## src/rtl/abs_sign_split_if.sv

```systemverilog
// Valid/ready bundle for abs_sign_split: signed words in, sign/magnitude/clip flag out.
interface abs_sign_split_if #(
  parameter int BW_IN  = 32,
  parameter int BW_OUT = 32
);
  logic              in_valid;
  logic              in_ready;
  logic [BW_IN-1:0]  in_data;
  logic              out_valid;
  logic              out_ready;
  logic [BW_OUT-1:0] out_mag;
  logic              out_sign;
  logic              out_sat;

  modport master (
    output in_valid, in_data, out_ready,
    input  in_ready, out_valid, out_mag, out_sign, out_sat
  );

  modport slave (
    input  in_valid, in_data, out_ready,
    output in_ready, out_valid, out_mag, out_sign, out_sat
  );
endinterface

```

## src/rtl/abs_sign_split.sv

```systemverilog
// Two's-complement to sign-magnitude stream converter, 2-entry (output + skid) buffer.
// Optional saturation event counter enabled by defining ABS_SAT_COUNT_EN.
module abs_sign_split #(
  parameter int BW_IN  = 32,
  parameter int BW_OUT = 32,
  parameter int CNT_W  = 16
) (
  input  logic             clk,
  input  logic             rst_n,
  abs_sign_split_if.slave  bus,
  input  logic             sat_clr,
  output logic [CNT_W-1:0] sat_count
);
  typedef struct packed {
    logic              sign;
    logic              sat;
    logic [BW_OUT-1:0] mag;
  } word_t;

  typedef enum logic [1:0] {EMPTY, ONE, TWO} state_t;

  // Magnitude is formed one bit wider than the input so the most-negative value is exact.
  function automatic word_t convert(input logic [BW_IN-1:0] d);
    logic [BW_IN:0] ext;
    logic [BW_IN:0] mag;
    word_t          w;
    ext    = {d[BW_IN-1], d};
    mag    = d[BW_IN-1] ? (~ext + 1'b1) : ext;
    w.sign = d[BW_IN-1];
    w.sat  = (mag >> BW_OUT) != '0;
    w.mag  = w.sat ? '1 : mag[BW_OUT-1:0];
    return w;
  endfunction

  state_t state_q, state_d;
  word_t  out_q, skid_q, in_word;
  logic   in_rdy_q;
  logic   in_fire, out_fire, out_valid;
  logic   load_out, load_skid, skid_to_out;

  assign in_word   = convert(bus.in_data);
  assign out_valid = (state_q != EMPTY);
  assign in_fire   = bus.in_valid & in_rdy_q;
  assign out_fire  = out_valid & bus.out_ready;

  always_ff @(posedge clk or negedge rst_n) begin
    if (!rst_n) state_q <= EMPTY;
    else        state_q <= state_d;
  end

  always_comb begin
    state_d     = state_q;
    load_out    = 1'b0;
    load_skid   = 1'b0;
    skid_to_out = 1'b0;
    case (state_q)
      EMPTY: if (in_fire) begin
        state_d  = ONE;
        load_out = 1'b1;
      end
      ONE: begin
        if (in_fire && out_fire) begin
          load_out = 1'b1;
        end else if (in_fire) begin
          state_d   = TWO;
          load_skid = 1'b1;
        end else if (out_fire) begin
          state_d = EMPTY;
        end
      end
      TWO: if (out_fire) begin
        state_d     = ONE;
        skid_to_out = 1'b1;
      end
      default: state_d = EMPTY;
    endcase
  end

  // Ready is a flop copy of the next state so it never depends on inputs combinationally.
  always_ff @(posedge clk or negedge rst_n) begin
    if (!rst_n) begin
      out_q    <= '0;
      skid_q   <= '0;
      in_rdy_q <= 1'b1;
    end else begin
      if (load_out)         out_q <= in_word;
      else if (skid_to_out) out_q <= skid_q;
      if (load_skid)        skid_q <= in_word;
      in_rdy_q <= (state_d != TWO);
    end
  end

  assign bus.in_ready  = in_rdy_q;
  assign bus.out_valid = out_valid;
  assign bus.out_mag   = out_q.mag;
  assign bus.out_sign  = out_q.sign;
  assign bus.out_sat   = out_q.sat;

`ifdef ABS_SAT_COUNT_EN
  logic [CNT_W-1:0] cnt_q;

  always_ff @(posedge clk or negedge rst_n) begin
    if (!rst_n)                                    cnt_q <= '0;
    else if (sat_clr)                              cnt_q <= '0;
    else if (out_fire && out_q.sat && cnt_q != '1) cnt_q <= cnt_q + 1'b1;
  end

  assign sat_count = cnt_q;
`else
  logic unused_sat_clr;
  assign unused_sat_clr = sat_clr;
  assign sat_count      = '0;
`endif
endmodule

```

## src/flat_wrapper.sv

```systemverilog
// flat-port wrapper written by rule: the top's interface ports become plain ports
module abs_sign_split_flat 
#(
  parameter int BW_IN  = 32,
  parameter int BW_OUT = 32,
  parameter int CNT_W  = 16
)
  (clk, rst_n, sat_clr, sat_count, bus_in_valid, bus_in_data, bus_out_ready, bus_in_ready, bus_out_valid, bus_out_mag, bus_out_sign, bus_out_sat);
  abs_sign_split_if #(.BW_IN(BW_IN), .BW_OUT(BW_OUT)) bus_i ();
  input  logic clk;
  input  logic rst_n;
  input  logic sat_clr;
  output logic [CNT_W-1:0] sat_count;
  input wire logic [$bits(bus_i.in_valid)-1:0] bus_in_valid;
  input wire logic [$bits(bus_i.in_data)-1:0] bus_in_data;
  input wire logic [$bits(bus_i.out_ready)-1:0] bus_out_ready;
  output wire logic [$bits(bus_i.in_ready)-1:0] bus_in_ready;
  output wire logic [$bits(bus_i.out_valid)-1:0] bus_out_valid;
  output wire logic [$bits(bus_i.out_mag)-1:0] bus_out_mag;
  output wire logic [$bits(bus_i.out_sign)-1:0] bus_out_sign;
  output wire logic [$bits(bus_i.out_sat)-1:0] bus_out_sat;
  assign bus_i.in_valid = bus_in_valid;
  assign bus_i.in_data = bus_in_data;
  assign bus_i.out_ready = bus_out_ready;
  assign bus_in_ready = bus_i.in_ready;
  assign bus_out_valid = bus_i.out_valid;
  assign bus_out_mag = bus_i.out_mag;
  assign bus_out_sign = bus_i.out_sign;
  assign bus_out_sat = bus_i.out_sat;
  abs_sign_split #(.BW_IN(BW_IN), .BW_OUT(BW_OUT), .CNT_W(CNT_W)) u_core (.clk(clk), .rst_n(rst_n), .bus(bus_i), .sat_clr(sat_clr), .sat_count(sat_count));
endmodule
```

## config.mk

```make
export PLATFORM = ihp-sg13g2
export DESIGN_NAME = abs_sign_split_flat
export DESIGN_NICKNAME = d
export VERILOG_FILES = /design/src/rtl/abs_sign_split_if.sv /design/src/rtl/abs_sign_split.sv /design/src/flat_wrapper.sv
export SDC_FILE = /design/constraint.sdc
export NUM_CORES = 1
export LEC_CHECK = 0
export BUFFER_PORTS_ARGS = -buffer_cell sg13g2_buf_2
export CORE_MARGIN = 18
export CORE_UTILIZATION = 50
export DETAILED_ROUTE_END_ITERATION = 7
export GPL_TIMING_DRIVEN = 0
export PLACE_DENSITY = 0.84
export SETUP_SLACK_MARGIN = 0.2
export SYNTH_ARGS = -nofsm -noshare
export SYNTH_HDL_FRONTEND = slang
export SYNTH_SLANG_ARGS = --single-unit
```

## constraint.sdc

```tcl
create_clock -name clk -period 3.4 [get_ports clk]
set_input_delay 0.17 -clock clk [delete_from_list [all_inputs] [get_ports clk]]
set_output_delay 0.17 -clock clk [all_outputs]
set_load 0.05 [all_outputs]
```

## ihp-sg13g2_excerpts/config.mk

```make
# From ihp-sg13g2/config.mk (excerpt)
# A value set with ?= is a default, which the design's own settings replace.
export DONT_USE_CELLS += \
sg13g2_lgcp_1 \
sg13g2_sighold \
sg13g2_slgcp_1 \
sg13g2_dfrbp_2
export MIN_ROUTING_LAYER    ?= Metal2
export MAX_ROUTING_LAYER    ?= Metal5
```

## ihp-sg13g2_excerpts/tech.lef

```lef
# From ihp-sg13g2/lef/sg13g2_tech.lef (excerpt)
LAYER Metal1
  TYPE ROUTING ;
  DIRECTION HORIZONTAL ;
  PITCH 0.42 ;
  WIDTH 0.16 ;
END Metal1
LAYER Metal2
  TYPE ROUTING ;
  DIRECTION VERTICAL ;
  PITCH 0.48 ;
  WIDTH 0.20 ;
END Metal2
LAYER Metal3
  TYPE ROUTING ;
  DIRECTION HORIZONTAL ;
  PITCH 0.42 ;
  WIDTH 0.20 ;
END Metal3
LAYER Metal4
  TYPE ROUTING ;
  DIRECTION VERTICAL ;
  PITCH 0.48 ;
  WIDTH 0.20 ;
END Metal4
LAYER Metal5
  TYPE ROUTING ;
  DIRECTION HORIZONTAL ;
  PITCH 0.42 ;
  WIDTH 0.20 ;
END Metal5
# From ihp-sg13g2/lef/sg13g2_stdcell.lef (excerpt)
SITE CoreSite
  CLASS CORE ;
  SIZE 0.48 BY 3.78 ;
END CoreSite
```

## ihp-sg13g2_excerpts/setRC.tcl

```tcl
# From ihp-sg13g2/setRC.tcl (excerpt)
# kohm/um and pF/um, for estimates until the routed wires are extracted.
set_layer_rc -layer Metal2 -resistance 2.53519E-03 -capacitance 1.69121E-04
set_layer_rc -layer Metal3 -resistance 1.54329E-03 -capacitance 1.82832E-04
set_layer_rc -layer Metal4 -resistance 6.31424E-04 -capacitance 1.66454E-04
set_layer_rc -layer Metal5 -resistance 6.84051E-04 -capacitance 8.57431E-05
set_wire_rc -signal -resistance 2.07259E-03 -capacitance 1.73072E-04
set_wire_rc -clock -resistance 2.48603E-03 -capacitance 1.44812E-04
```

## ihp-sg13g2_excerpts/cells.lib

```liberty
/* Excerpt of the cell library that the flow read, with its values unchanged. Cells: for some kinds
   of gate, the type with the most total area after synthesis of run 1. It also covers part of the
   worst setup path after layout of run 1. Some of that path's arcs have their delay table, with
   only the index points near the path's slews and loads. Where several tables fit an arc's edges,
   the slowest sets its delay; tables that set no delay on this path are left out. Further tables
   are examples, with their first few index points only. Everything else is left out. */
/* ihp-sg13g2/lib/sg13g2_stdcell_typ_1p20V_25C.lib */
library (sg13g2_stdcell_typ_1p20V_25C) {
  delay_model : table_lookup;
  capacitive_load_unit (1,pf);
  leakage_power_unit : "1pW";
  time_unit : "1ns";
  voltage_unit : "1V";
  input_threshold_pct_fall : 50;
  input_threshold_pct_rise : 50;
  nom_temperature : 25;
  nom_voltage : 1.2;
  output_threshold_pct_fall : 50;
  output_threshold_pct_rise : 50;
  slew_lower_threshold_pct_fall : 20;
  slew_lower_threshold_pct_rise : 20;
  slew_upper_threshold_pct_fall : 80;
  slew_upper_threshold_pct_rise : 80;
  operating_conditions (sg13g2_stdcell_typ_1p20V_25C) {
    process : 1;
    temperature : 25;
    voltage : 1.2;
  }
  lu_table_template (TIMING_DELAY_7x7ds1) {
    variable_1 : input_net_transition;
    variable_2 : total_output_net_capacitance;
  }
  power_lut_template (passive_POWER_7x1ds1) {
    variable_1 : input_transition_time;
  }
  cell (sg13g2_buf_1) {
    area : 7.2576;
    cell_leakage_power : 110.317;
    pin (X) {
      direction : "output";
      function : "A";
      timing () {
        related_pin : "A";
        timing_sense : positive_unate;
        timing_type : combinational;
        cell_fall (TIMING_DELAY_7x7ds1) {
          index_1 ("0.0186, 0.0966");
          index_2 ("0.001, 0.0234, 0.039, 0.0648");
          values ( \
            "0.0526983, 0.107891, 0.142774, 0.200168", \
            "0.0854813, 0.142136, 0.177085, 0.234525" \
          );
        }
      }
    }
    pin (A) {
      direction : "input";
      capacitance : 0.00226339;
    }
  }
  cell (sg13g2_dfrbpq_1) {
    area : 48.9888;
    cell_leakage_power : 510.516;
    pin (Q) {
      direction : "output";
      function : "IQ";
      timing () {
        related_pin : "CLK";
        timing_sense : non_unate;
        timing_type : rising_edge;
        cell_fall (TIMING_DELAY_7x7ds1) {
          index_1 ("0.0186, 0.0966");
          index_2 ("0.001, 0.0234");
          values ( \
            "0.154285, 0.209118", \
            "0.191894, 0.246853" \
          );
        }
      }
    }
    pin (CLK) {
      direction : "input";
      capacitance : 0.00276968;
      internal_power () {
        rise_power (passive_POWER_7x1ds1) {
          index_1 ("0.0186, 0.0966");
          values ( \
            "0.0110468, 0.0106605" \
          );
        }
      }
    }
    pin (D) {
      direction : "input";
      capacitance : 0.00141962;
    }
    pin (RESET_B) {
      direction : "input";
      capacitance : 0.00508666;
    }
    ff (IQ,IQN) {
      clear : "RESET_B'";
      clocked_on : "CLK";
      next_state : "D";
    }
  }
  cell (sg13g2_mux2_1) {
    area : 18.144;
    cell_leakage_power : 246.339;
    pin (X) {
      direction : "output";
      function : "(!S*A0)+(S*A1)";
      timing () {
        related_pin : "S";
        timing_sense : negative_unate;
        timing_type : combinational;
        when : "(A0 * !A1)";
        cell_fall (TIMING_DELAY_7x7ds1) {
          index_1 ("0.0966, 0.174, 0.3294");
          index_2 ("0.001, 0.0234, 0.039");
          values ( \
            "0.171992, 0.237997, 0.274246", \
            "0.193266, 0.259153, 0.295551", \
            "0.223782, 0.289763, 0.326061" \
          );
        }
      }
    }
    pin (A0) {
      direction : "input";
      capacitance : 0.00278055;
    }
    pin (A1) {
      direction : "input";
      capacitance : 0.00288461;
    }
    pin (S) {
      direction : "input";
      capacitance : 0.00505031;
    }
  }
  cell (sg13g2_nand2_1) {
    area : 7.2576;
    cell_leakage_power : 81.2456;
    pin (Y) {
      direction : "output";
      function : "!(A*B)";
      timing () {
        related_pin : "B";
        timing_sense : negative_unate;
        timing_type : combinational;
        cell_rise (TIMING_DELAY_7x7ds1) {
          index_1 ("0.0186, 0.0966, 0.174");
          index_2 ("0.001, 0.0234");
          values ( \
            "0.0264791, 0.090237", \
            "0.0522366, 0.133473", \
            "0.0659379, 0.1681" \
          );
        }
      }
    }
    pin (A) {
      direction : "input";
      capacitance : 0.00288593;
    }
    pin (B) {
      direction : "input";
      capacitance : 0.00297812;
    }
  }
  cell (sg13g2_o21ai_1) {
    area : 9.072;
    cell_leakage_power : 126.64;
    pin (Y) {
      direction : "output";
      function : "!((A1+A2)*B1)";
    }
    pin (A1) {
      direction : "input";
      capacitance : 0.00337155;
    }
    pin (A2) {
      direction : "input";
      capacitance : 0.0033406;
    }
    pin (B1) {
      direction : "input";
      capacitance : 0.00320963;
    }
  }
  cell (sg13g2_or2_1) {
    area : 9.072;
    pin (X) {
      direction : "output";
      function : "(A+B)";
      timing () {
        related_pin : "B";
        timing_sense : positive_unate;
        timing_type : combinational;
        cell_rise (TIMING_DELAY_7x7ds1) {
          index_1 ("0.0186, 0.0966, 0.174");
          index_2 ("0.001, 0.0234, 0.039");
          values ( \
            "0.0521907, 0.117816, 0.161141", \
            "0.0863646, 0.152687, 0.196159", \
            "0.107793, 0.174958, 0.218268" \
          );
        }
      }
    }
    pin (A) {
      direction : "input";
      capacitance : 0.00246875;
    }
    pin (B) {
      direction : "input";
      capacitance : 0.00229712;
    }
  }
}
```

Cells and area after synthesis of run 1, for the excerpt's cell types
{"cell_type": "dfrbpq_1", "n": 70, "area_um2": 3429.2}
{"cell_type": "o21ai_1", "n": 69, "area_um2": 626.0}
{"cell_type": "mux2_1", "n": 33, "area_um2": 598.8}
{"cell_type": "nand2_1", "n": 67, "area_um2": 486.3}
{"cell_type": "buf_1", "n": 51, "area_um2": 370.1}
{"cell_type": "or2_1", "n": 7, "area_um2": 63.5}
{"cell_type": "other types (29)", "n": 169, "area_um2": 1763.3}
{"cell_type": "total", "n": 466, "area_um2": 7337.2}

Cell delays on the worst setup path of the routed design of run 1
Loads are pin plus wire capacitance. Wire resistance can move a delay away from a plain table lookup.
{"block": "layout_path_start", "path_type": "flip-flop to flip-flop", "launch_clock_arrival_ns": 0.3288}
{"cell_type": "dfrbpq_1", "arc": "CLK -> Q", "edges": "rise -> fall", "wire_delay_in_ns": 0.0000, "input_transition_ns": 0.0327, "load_cap_pF": 0.0034, "cell_delay_ns": 0.1671, "out_arrival_ns": 0.4958}
{"cell_type": "buf_1", "arc": "A -> X", "edges": "fall -> fall", "wire_delay_in_ns": 0.0000, "input_transition_ns": 0.0210, "load_cap_pF": 0.0266, "cell_delay_ns": 0.1159, "out_arrival_ns": 0.6118}
{"cell_type": "nand2b_1", "arc": "B -> Y", "edges": "fall -> rise", "wire_delay_in_ns": 0.0001, "input_transition_ns": 0.0882, "load_cap_pF": 0.0115, "cell_delay_ns": 0.0868, "out_arrival_ns": 0.6988}
{"cell_type": "or2_1", "arc": "B -> X", "edges": "rise -> rise", "wire_delay_in_ns": 0.0001, "input_transition_ns": 0.0697, "load_cap_pF": 0.0025, "cell_delay_ns": 0.0790, "out_arrival_ns": 0.7779}
{"cell_type": "buf_1", "arc": "A -> X", "edges": "rise -> rise", "wire_delay_in_ns": 0.0000, "input_transition_ns": 0.0225, "load_cap_pF": 0.0210, "cell_delay_ns": 0.1098, "out_arrival_ns": 0.8876}
{"cell_type": "buf_1", "arc": "A -> X", "edges": "rise -> rise", "wire_delay_in_ns": 0.0002, "input_transition_ns": 0.0926, "load_cap_pF": 0.0598, "cell_delay_ns": 0.2476, "out_arrival_ns": 1.1355}
{"cell_type": "buf_1", "arc": "A -> X", "edges": "rise -> rise", "wire_delay_in_ns": 0.0017, "input_transition_ns": 0.2475, "load_cap_pF": 0.0230, "cell_delay_ns": 0.1844, "out_arrival_ns": 1.3216}
{"cell_type": "buf_1", "arc": "A -> X", "edges": "rise -> rise", "wire_delay_in_ns": 0.0003, "input_transition_ns": 0.1022, "load_cap_pF": 0.0620, "cell_delay_ns": 0.2581, "out_arrival_ns": 1.5799}
{"cell_type": "mux2_1", "arc": "S -> X", "edges": "rise -> fall", "wire_delay_in_ns": 0.0005, "input_transition_ns": 0.2565, "load_cap_pF": 0.0055, "cell_delay_ns": 0.2226, "out_arrival_ns": 1.8031}
{"cell_type": "nand2_1", "arc": "B -> Y", "edges": "fall -> rise", "wire_delay_in_ns": 0.0001, "input_transition_ns": 0.0411, "load_cap_pF": 0.0049, "cell_delay_ns": 0.0458, "out_arrival_ns": 1.8489}
{"cell_type": "o21ai_1", "arc": "B1 -> Y", "edges": "rise -> fall", "wire_delay_in_ns": 0.0000, "input_transition_ns": 0.0483, "load_cap_pF": 0.0033, "cell_delay_ns": 0.0491, "out_arrival_ns": 1.8981}
{"block": "layout_capture", "arrival_time_ns": 1.8981, "required_time_ns": 3.6025, "path_slack_ns": 1.7044}

==> metrics.csv, run 1 <==
stage;metric;value;unit
status;status;finished, violations left;
status;violations;fanout limit;
routing;via_per_inst;6.21;
timing;hold_viol_final;0;
setup_path;worst-r2r-setup-slack;1700;ps
place;gp_congestion;0.517;
place;placed_cells;591;
setup_path;crit_type;reg -> reg;
job;cap_violations;0;
floorplan;dieArea;24700;um^2
clock_tree;htree_num_levels;4;
layout;utilization;0.624;
timing;clock.fmax;590;MHz
floorplan;rows;31;
clock_tree;tritoncts;done;
setup_path;arrival;1900;ps
synthesis;synth_top_flop_cell;dfrbpq_1;
synthesis;ys_seq_elements;70;
timing;period_minus_slack;1700;ps
routing;antenna_left;0;
routing;wirelength;17.1;mm
clock_tree;cts_resized;0;
synthesis;yosys-top-cells-area;dfrbpq_1 47%, o21ai_1 8.5%, mux2_1 8.2%;
timing;tns;0;ps
timing;worstMarginPinSlew;428;ps
min_path;hold_path.class;in -> reg;
floorplan;ios;89;
clock_tree;clkTransAtPathRegs;30;ps
synthesis;synth_most_common_cell;dfrbpq_1;
floorplan;dieWidth;157;um
setup_path;r2r_start;u_core.state_q[1];
clock_tree;cts_root_buffer;buf_4;
timing;setup_viol;0;
layout;final.fill_count;726;
timing;rsz0062_at_grt;no;
synthesis;synthCells;466;
synthesis;synth_top_area_frac;0.467;
setup_path;reg2regPathDepth;10;
setup_path;crit_path_start_kind;flip-flop;
timing;drv_fanout;1;
grt;grt-ovfl-total;0;
synthesis;syn_area_per_cell;15.7;um^2
clock_tree;cts.sinks;70;
synthesis;netlist_area;7340;um^2
grt;grt_max_degree;17;
floorplan;die_y;157;um
clock_tree;clock_latency;330;ps
floorplan;core;14100;um^2
clock_tree;postCtsSetupRepairBufs;0;
routing;drcViolationCount;0;
clock_tree;cts_buffers;17;
layout;fin_cells;618;
synthesis;ys_types;35;
synthesis;ys_warn_count;1;
power_and_ir_drop;p_leak;385;nW
layout;drive_gt1_frac;0.149;
synthesis;ys_seq_area_frac;0.467;
routing;first_iter_violations;254;
layout;final_nets;647;
setup_path;crit_start;u_core.state_q[1];
power_and_ir_drop;powerDensity;387;nW/um^2
setup_path;cp_max_fo;8;
routing;wl_per_cell;27.7;um
setup_path;required;3600;ps
clock_tree;clk_path_buf_depth;2;
power_and_ir_drop;ir_drop;7180;uV
setup_path;r2r_end;u_core.bus.out_mag[22];
setup_path;crit_path_end_kind;flip-flop;
grt;grt_first_pass_wirelength;26.5;mm
synthesis;yosys.area.top_type;dfrbpq_1;
synthesis;ys_top_cells_by_count;70 x dfrbpq_1, 69 x o21ai_1, 67 x nand2_1, 51 x buf_1, 33 x mux2_1;
place;hpwl;13.6;mm
timing;period_share;0.499;
grt;grt_pass1_vias;3978;
layout;antenna_cells;0;
setup_path;crit_path_end;u_core.bus.out_mag[22];
floorplan;n_tap_cell;0;
timing;timing.slew.headroom;0.829;
grt;track_usage;0.0960;
grt;antenna_found_initial;0;
layout;area_growth;20.0;%
timing;drv_slew;0;
floorplan;start_util;0.520;
timing;final.setup_skew;4.42;ps
place;port-buffer-count;64;
routing;dr.pass1.iters;4;
routing;dr_total_vias;3838;
clock_tree;cts-hold-fix-buffers;0;
[area by class of cell]
cell class                      count  area (um^2)  share of cell area
Buffer                             54          417              0.0474
Clock buffer                       17          392              0.0445
Clock inverter                     10         54.4             0.00618
Inverter                           13         70.8             0.00803
Multi-Input combinational cell    328         3410               0.388
Sequential cell                    70         3430               0.389
Tie cell                           16          116              0.0132
Timing Repair Buffer              110          914               0.104
[through the flow]
stage | power [W] | hold WS (ps) | setup slack [ps] | area, um^2
after floorplan | 0.00246 | 260 | 2060 | 7450
after global placement | 0.00275 | 265 | 1760 | 8030
after detailed placement | 0.00282 | 268 | 1600 | 8360
after CTS | 0.00342 | 42.7 | 1670 | 8810
after global routing | 0.00356 | 29.8 | 1520 | 8810
final | 0.00341 | 55.9 | 1700 | 8810
[registers in the layout, indices dropped and copies added (netlist names)]
name                 cells
u_core.skid_q           33
u_core.bus.out_sat       1
u_core.bus.out_mag      32
u_core.bus.in_ready      1
u_core.bus.out_sign      1
u_core.state_q           2
[placed cells by master (no fill, tap or decap), types with 4 or more instances in the layout]
cell       n
a22oi_1    7
xor2_1    18
xnor2_1    4
nand4_1   10
nand3b_1   4
inv_1     23
and2_1     4
nand2_1   67
or2_1      7
mux2_1    33
tielo     16
buf_8     17
nor4_1    10
nor2_1    28
a21oi_1    7
o21ai_1   69
nor3_1    15
nand3_1   18
buf_2     65
dfrbpq_1  70
buf_1     97
[cells by family (layout without fill, tap and decap cells)]
logic type	count (synthesis)	after routing	synth area share
other	1	16	0.000989
XOR/XNOR	22	22	0.0435
multiplexers	34	34	0.0843
buffers and inverters	67	204	0.0665
AND/OR/NAND/NOR	186	186	0.228
flip-flops	70	70	0.467
AO/OA/AOI/OAI	86	86	0.110
[metal layers]
layer	track usage	vias to the layer above	wire, um	part of all wire
Metal1	-	1942	-	-
Metal3	0.158	145	7920	0.46
Metal4	0.00223	0	1060	0.062
Metal2	0.232	1751	8130	0.48
Metal5	0	-	0	0
[where the power goes]
part           total (W)  internal (W)  switching, W
combinational    0.00108      0.000370      0.000714
clock           0.000599      0.000363      0.000236
sequential       0.00173       0.00161      0.000118
[how the worst min path moves through the flow]
stage | endpoint | slack [ps] | cells after the start | from
after global placement | u_core.bus.out_sat | 270 | 1 | u_core.bus.out_sat
after CTS | u_core.bus.in_ready | 40 | 2 | bus_out_ready
after floorplan | u_core.bus.in_ready | 260 | 1 | bus_out_ready
after global routing | u_core.skid_q[0] | 30 | 2 | bus_in_data[0]
final | u_core.bus.in_ready | 60 | 2 | bus_out_ready
after detailed placement | u_core.bus.out_sat | 270 | 1 | u_core.bus.out_sat
[critical path: stages, from the launching register on]
cell	delay (ps)
dfrbpq_1	170
buf_1	120
nand2b_1	90
or2_1	80
buf_1	110
buf_1	250
buf_1	180
buf_1	260
mux2_1	220
nand2_1	50
o21ai_1	50
Power figures use the tool's default switching activity.
==> run 2, diff against run 1 <==
PLACE_DENSITY = 0.87   (was 0.84)
clock period = 1.4 ns   (was 3.4 ns; I/O delays follow)
==> metrics.csv, run 2 (synthesis results as in run 1) <==
stage;metric;value;unit
setup_path;crit_chain;buf_8 -> nand2b_1 -> or2_1 -> buf_8 -> buf_16 -> buf_16 -> buf_16 -> mux2_1 -> nand2_1 -> o21ai_1;
place;port-buffer-count;64;
layout;final_nets;682;
setup_path;cpMostUsedCell;buf_16;
min_path;hold_end;u_core.skid_q[28];
timing;worstMarginPinSlew;307;ps
power_and_ir_drop;p_leak;351;nW
clock_tree;clk_path_buf_depth;2;
clock_tree;clkTransAtPathRegs;30;ps
routing;wl_metal3;8.37;mm
grt;grt-ovfl-total;0;
timing;final.setup_skew;6.95;ps
floorplan;die_y;157;um
status;violations;fanout limit;
clock_tree;cts_buffers;17;
timing;drv_fanout;1;
place;hpwl;13.9;mm
layout;fin_area;10000;um^2
setup_path;critPathBufInv;5;
routing;wirelength;20.3;mm
timing;timing.slew.headroom;0.878;
layout;multi_input_area;3550;um^2
routing;dr.pass1.iters;5;
floorplan;dieArea;24700;um^2
setup_path;cp_max_fo;8;
place;dpl-instance-area;8360;um^2
setup_path;arrival;1420;ps
setup_path;r2r_end;u_core.bus.out_mag[31];
routing;via_per_inst;6.61;
floorplan;dieWidth;157;um
floorplan;start_util;0.520;
setup_path;crit_slowest_cell;dfrbpq_1;
min_path;worstHoldStart;bus_in_data[28];
routing;wl_metal4;1.87;mm
timing;period_minus_slack;1220;ps
grt;antenna_found_initial;0;
setup_path;worst_path_largest_cell_delay;190;ps
clock_tree;tritoncts;done;
status;status;finished, violations left;
layout;antenna_cells;0;
floorplan;ios;89;
routing;wl_metal2;9.99;mm
setup_path;crit_family;buffers and inverters;
grt;grt_pass1_vias;4036;
power_and_ir_drop;powerDensity;896;nW/um^2
layout;register_area;3430;um^2
place;gp_congestion;0.513;
place;placed_cells;591;
layout;drive_gt1_frac;0.248;
power_and_ir_drop;ir_drop;16600;uV
floorplan;core;14100;um^2
layout;layout_common_cells;79 x buf_1, 76 x buf_2, 69 x o21ai_1, 69 x dfrbpq_1, 62 x nand2_1;
job;cap_violations;0;
floorplan;n_tap_cell;0;
routing;dr_total_vias;4318;
timing;clock.fmax;820;MHz
layout;largest_reg_flops;33;
grt;track_usage;0.102;
layout;regMostFlops;u_core.skid_q;
power_and_ir_drop;p_int;0.00613;W
timing;drv_slew;0;
timing;rsz0062_at_grt;yes;
setup_path;reg2regPathDepth;10;
routing;antenna_left;0;
power_and_ir_drop;p_clk_frac;0.164;
grt;grt_first_pass_wirelength;28.0;mm
layout;fin_cells;653;
layout;area_growth;36.2;%
setup_path;crit_type;reg -> reg;
layout;final.fill_count;593;
setup_path;crit_path_end_kind;flip-flop;
power_and_ir_drop;pwr-share-seq;0.472;
timing;setup_viol;0;
clock_tree;cts.sinks;70;
clock_tree;clock_latency;340;ps
floorplan;rows;31;
layout;layout_commonest_cell;buf_1;
timing;period_share;0.871;
clock_tree;cts_root_buffer;buf_4;
routing;drcViolationCount;0;
power_and_ir_drop;p_sw;0.00282;W
routing;wl_per_cell;31.0;um
timing;tns;0;ps
setup_path;required;1600;ps
clock_tree;htree_num_levels;4;
min_path;hold_depth;4;
power_and_ir_drop;p_sw_frac;0.315;
timing;hold_viol_final;0;
routing;first_iter_violations;457;
min_path;hold_path.class;in -> reg;
grt;grt_max_degree;17;
setup_path;crit_path_start_kind;flip-flop;
setup_path;worst-r2r-setup-slack;180;ps
power_and_ir_drop;comb_power_share;0.363;
setup_path;r2r_start;u_core.state_q[1];
==> run 2: cell types whose count changed in the layout (fill, tap and decap cells not counted), sizes merged <==
cell and delta:
buf +31, dlygate4sd3 +4
==> run 2: how the worst max path moves through the flow <==
stage | startpoint | end | slack (ps) | cells past startpoint
finish | u_core.state_q[1] | u_core.bus.out_mag[31] | 180 | 10
global placement | bus_in_data[10] | u_core.bus.out_mag[26] | -150 | 7
global route | u_core.state_q[1] | u_core.bus.out_mag[31] | 100 | 10
CTS | u_core.bus.in_ready | u_core.bus.out_mag[19] | 200 | 8
floorplan | bus_in_data[0] | u_core.bus.out_mag[25] | 210 | 8
detailed placement | bus_in_data[6] | u_core.bus.out_mag[25] | -330 | 10
==> run 2: power groups by stage <==
stage | sequential (W) | combinational [W] | clock (W)
2_1_floorplan | 0.00486 | 0.00111 | 0
3_3_place_gp | 0.00419 | 0.00248 | 0
3_5_place_dp | 0.00423 | 0.00262 | 0
4_1_cts | 0.00421 | 0.00290 | 0.00147
5_1_grt | 0.00429 | 0.00346 | 0.00157
6_report | 0.00423 | 0.00325 | 0.00147
==> run 2: worst min-delay path: stages <==
cell,delay (ps)
buf_1,70
nor3_2,40
nand2_1,40
nand3_1,80
==> run 2: layout make-up <==
class / count / area share
inverter: 13 / 0.00708
sequential: 70 / 0.343
timing repair buffer: 145 / 0.171
clock buffer: 17 / 0.0392
buffer: 54 / 0.0677
multi-input combinational: 328 / 0.355
clock inverter: 10 / 0.00545
tie: 16 / 0.0116
==> run 2: per-layer routing <==
metal,track usage,vias up,part of all wire
Metal4,0.00130,7,0.092
Metal3,0.158,290,0.41
Metal2,0.262,2018,0.49
Metal5,0,-,0.0021
Metal1,-,2003,-
==> run 2: through the flow <==
step	hold slack (ps)	utilization	setup slack [ps]	power [W]
2_1_floorplan	160	-	206	0.00597
3_3_place_gp	266	0.569	-153	0.00666
3_5_place_dp	266	0.592	-327	0.00685
4_1_cts	0.988	0.659	197	0.00857
5_1_grt	9.25	0.708	101	0.00932
6_report	6.54	0.708	180	0.00895
==> run 2: what timing repair did <==
item | in CTS | in global routing
pin swaps | 4 | 40
hold endpoints to repair | 5 | 1
endpoints found under the setup margin | 65 | 66
hold buffers | 3 | 1
resized for setup | 67 | 65
setup buffers | 11 | 20
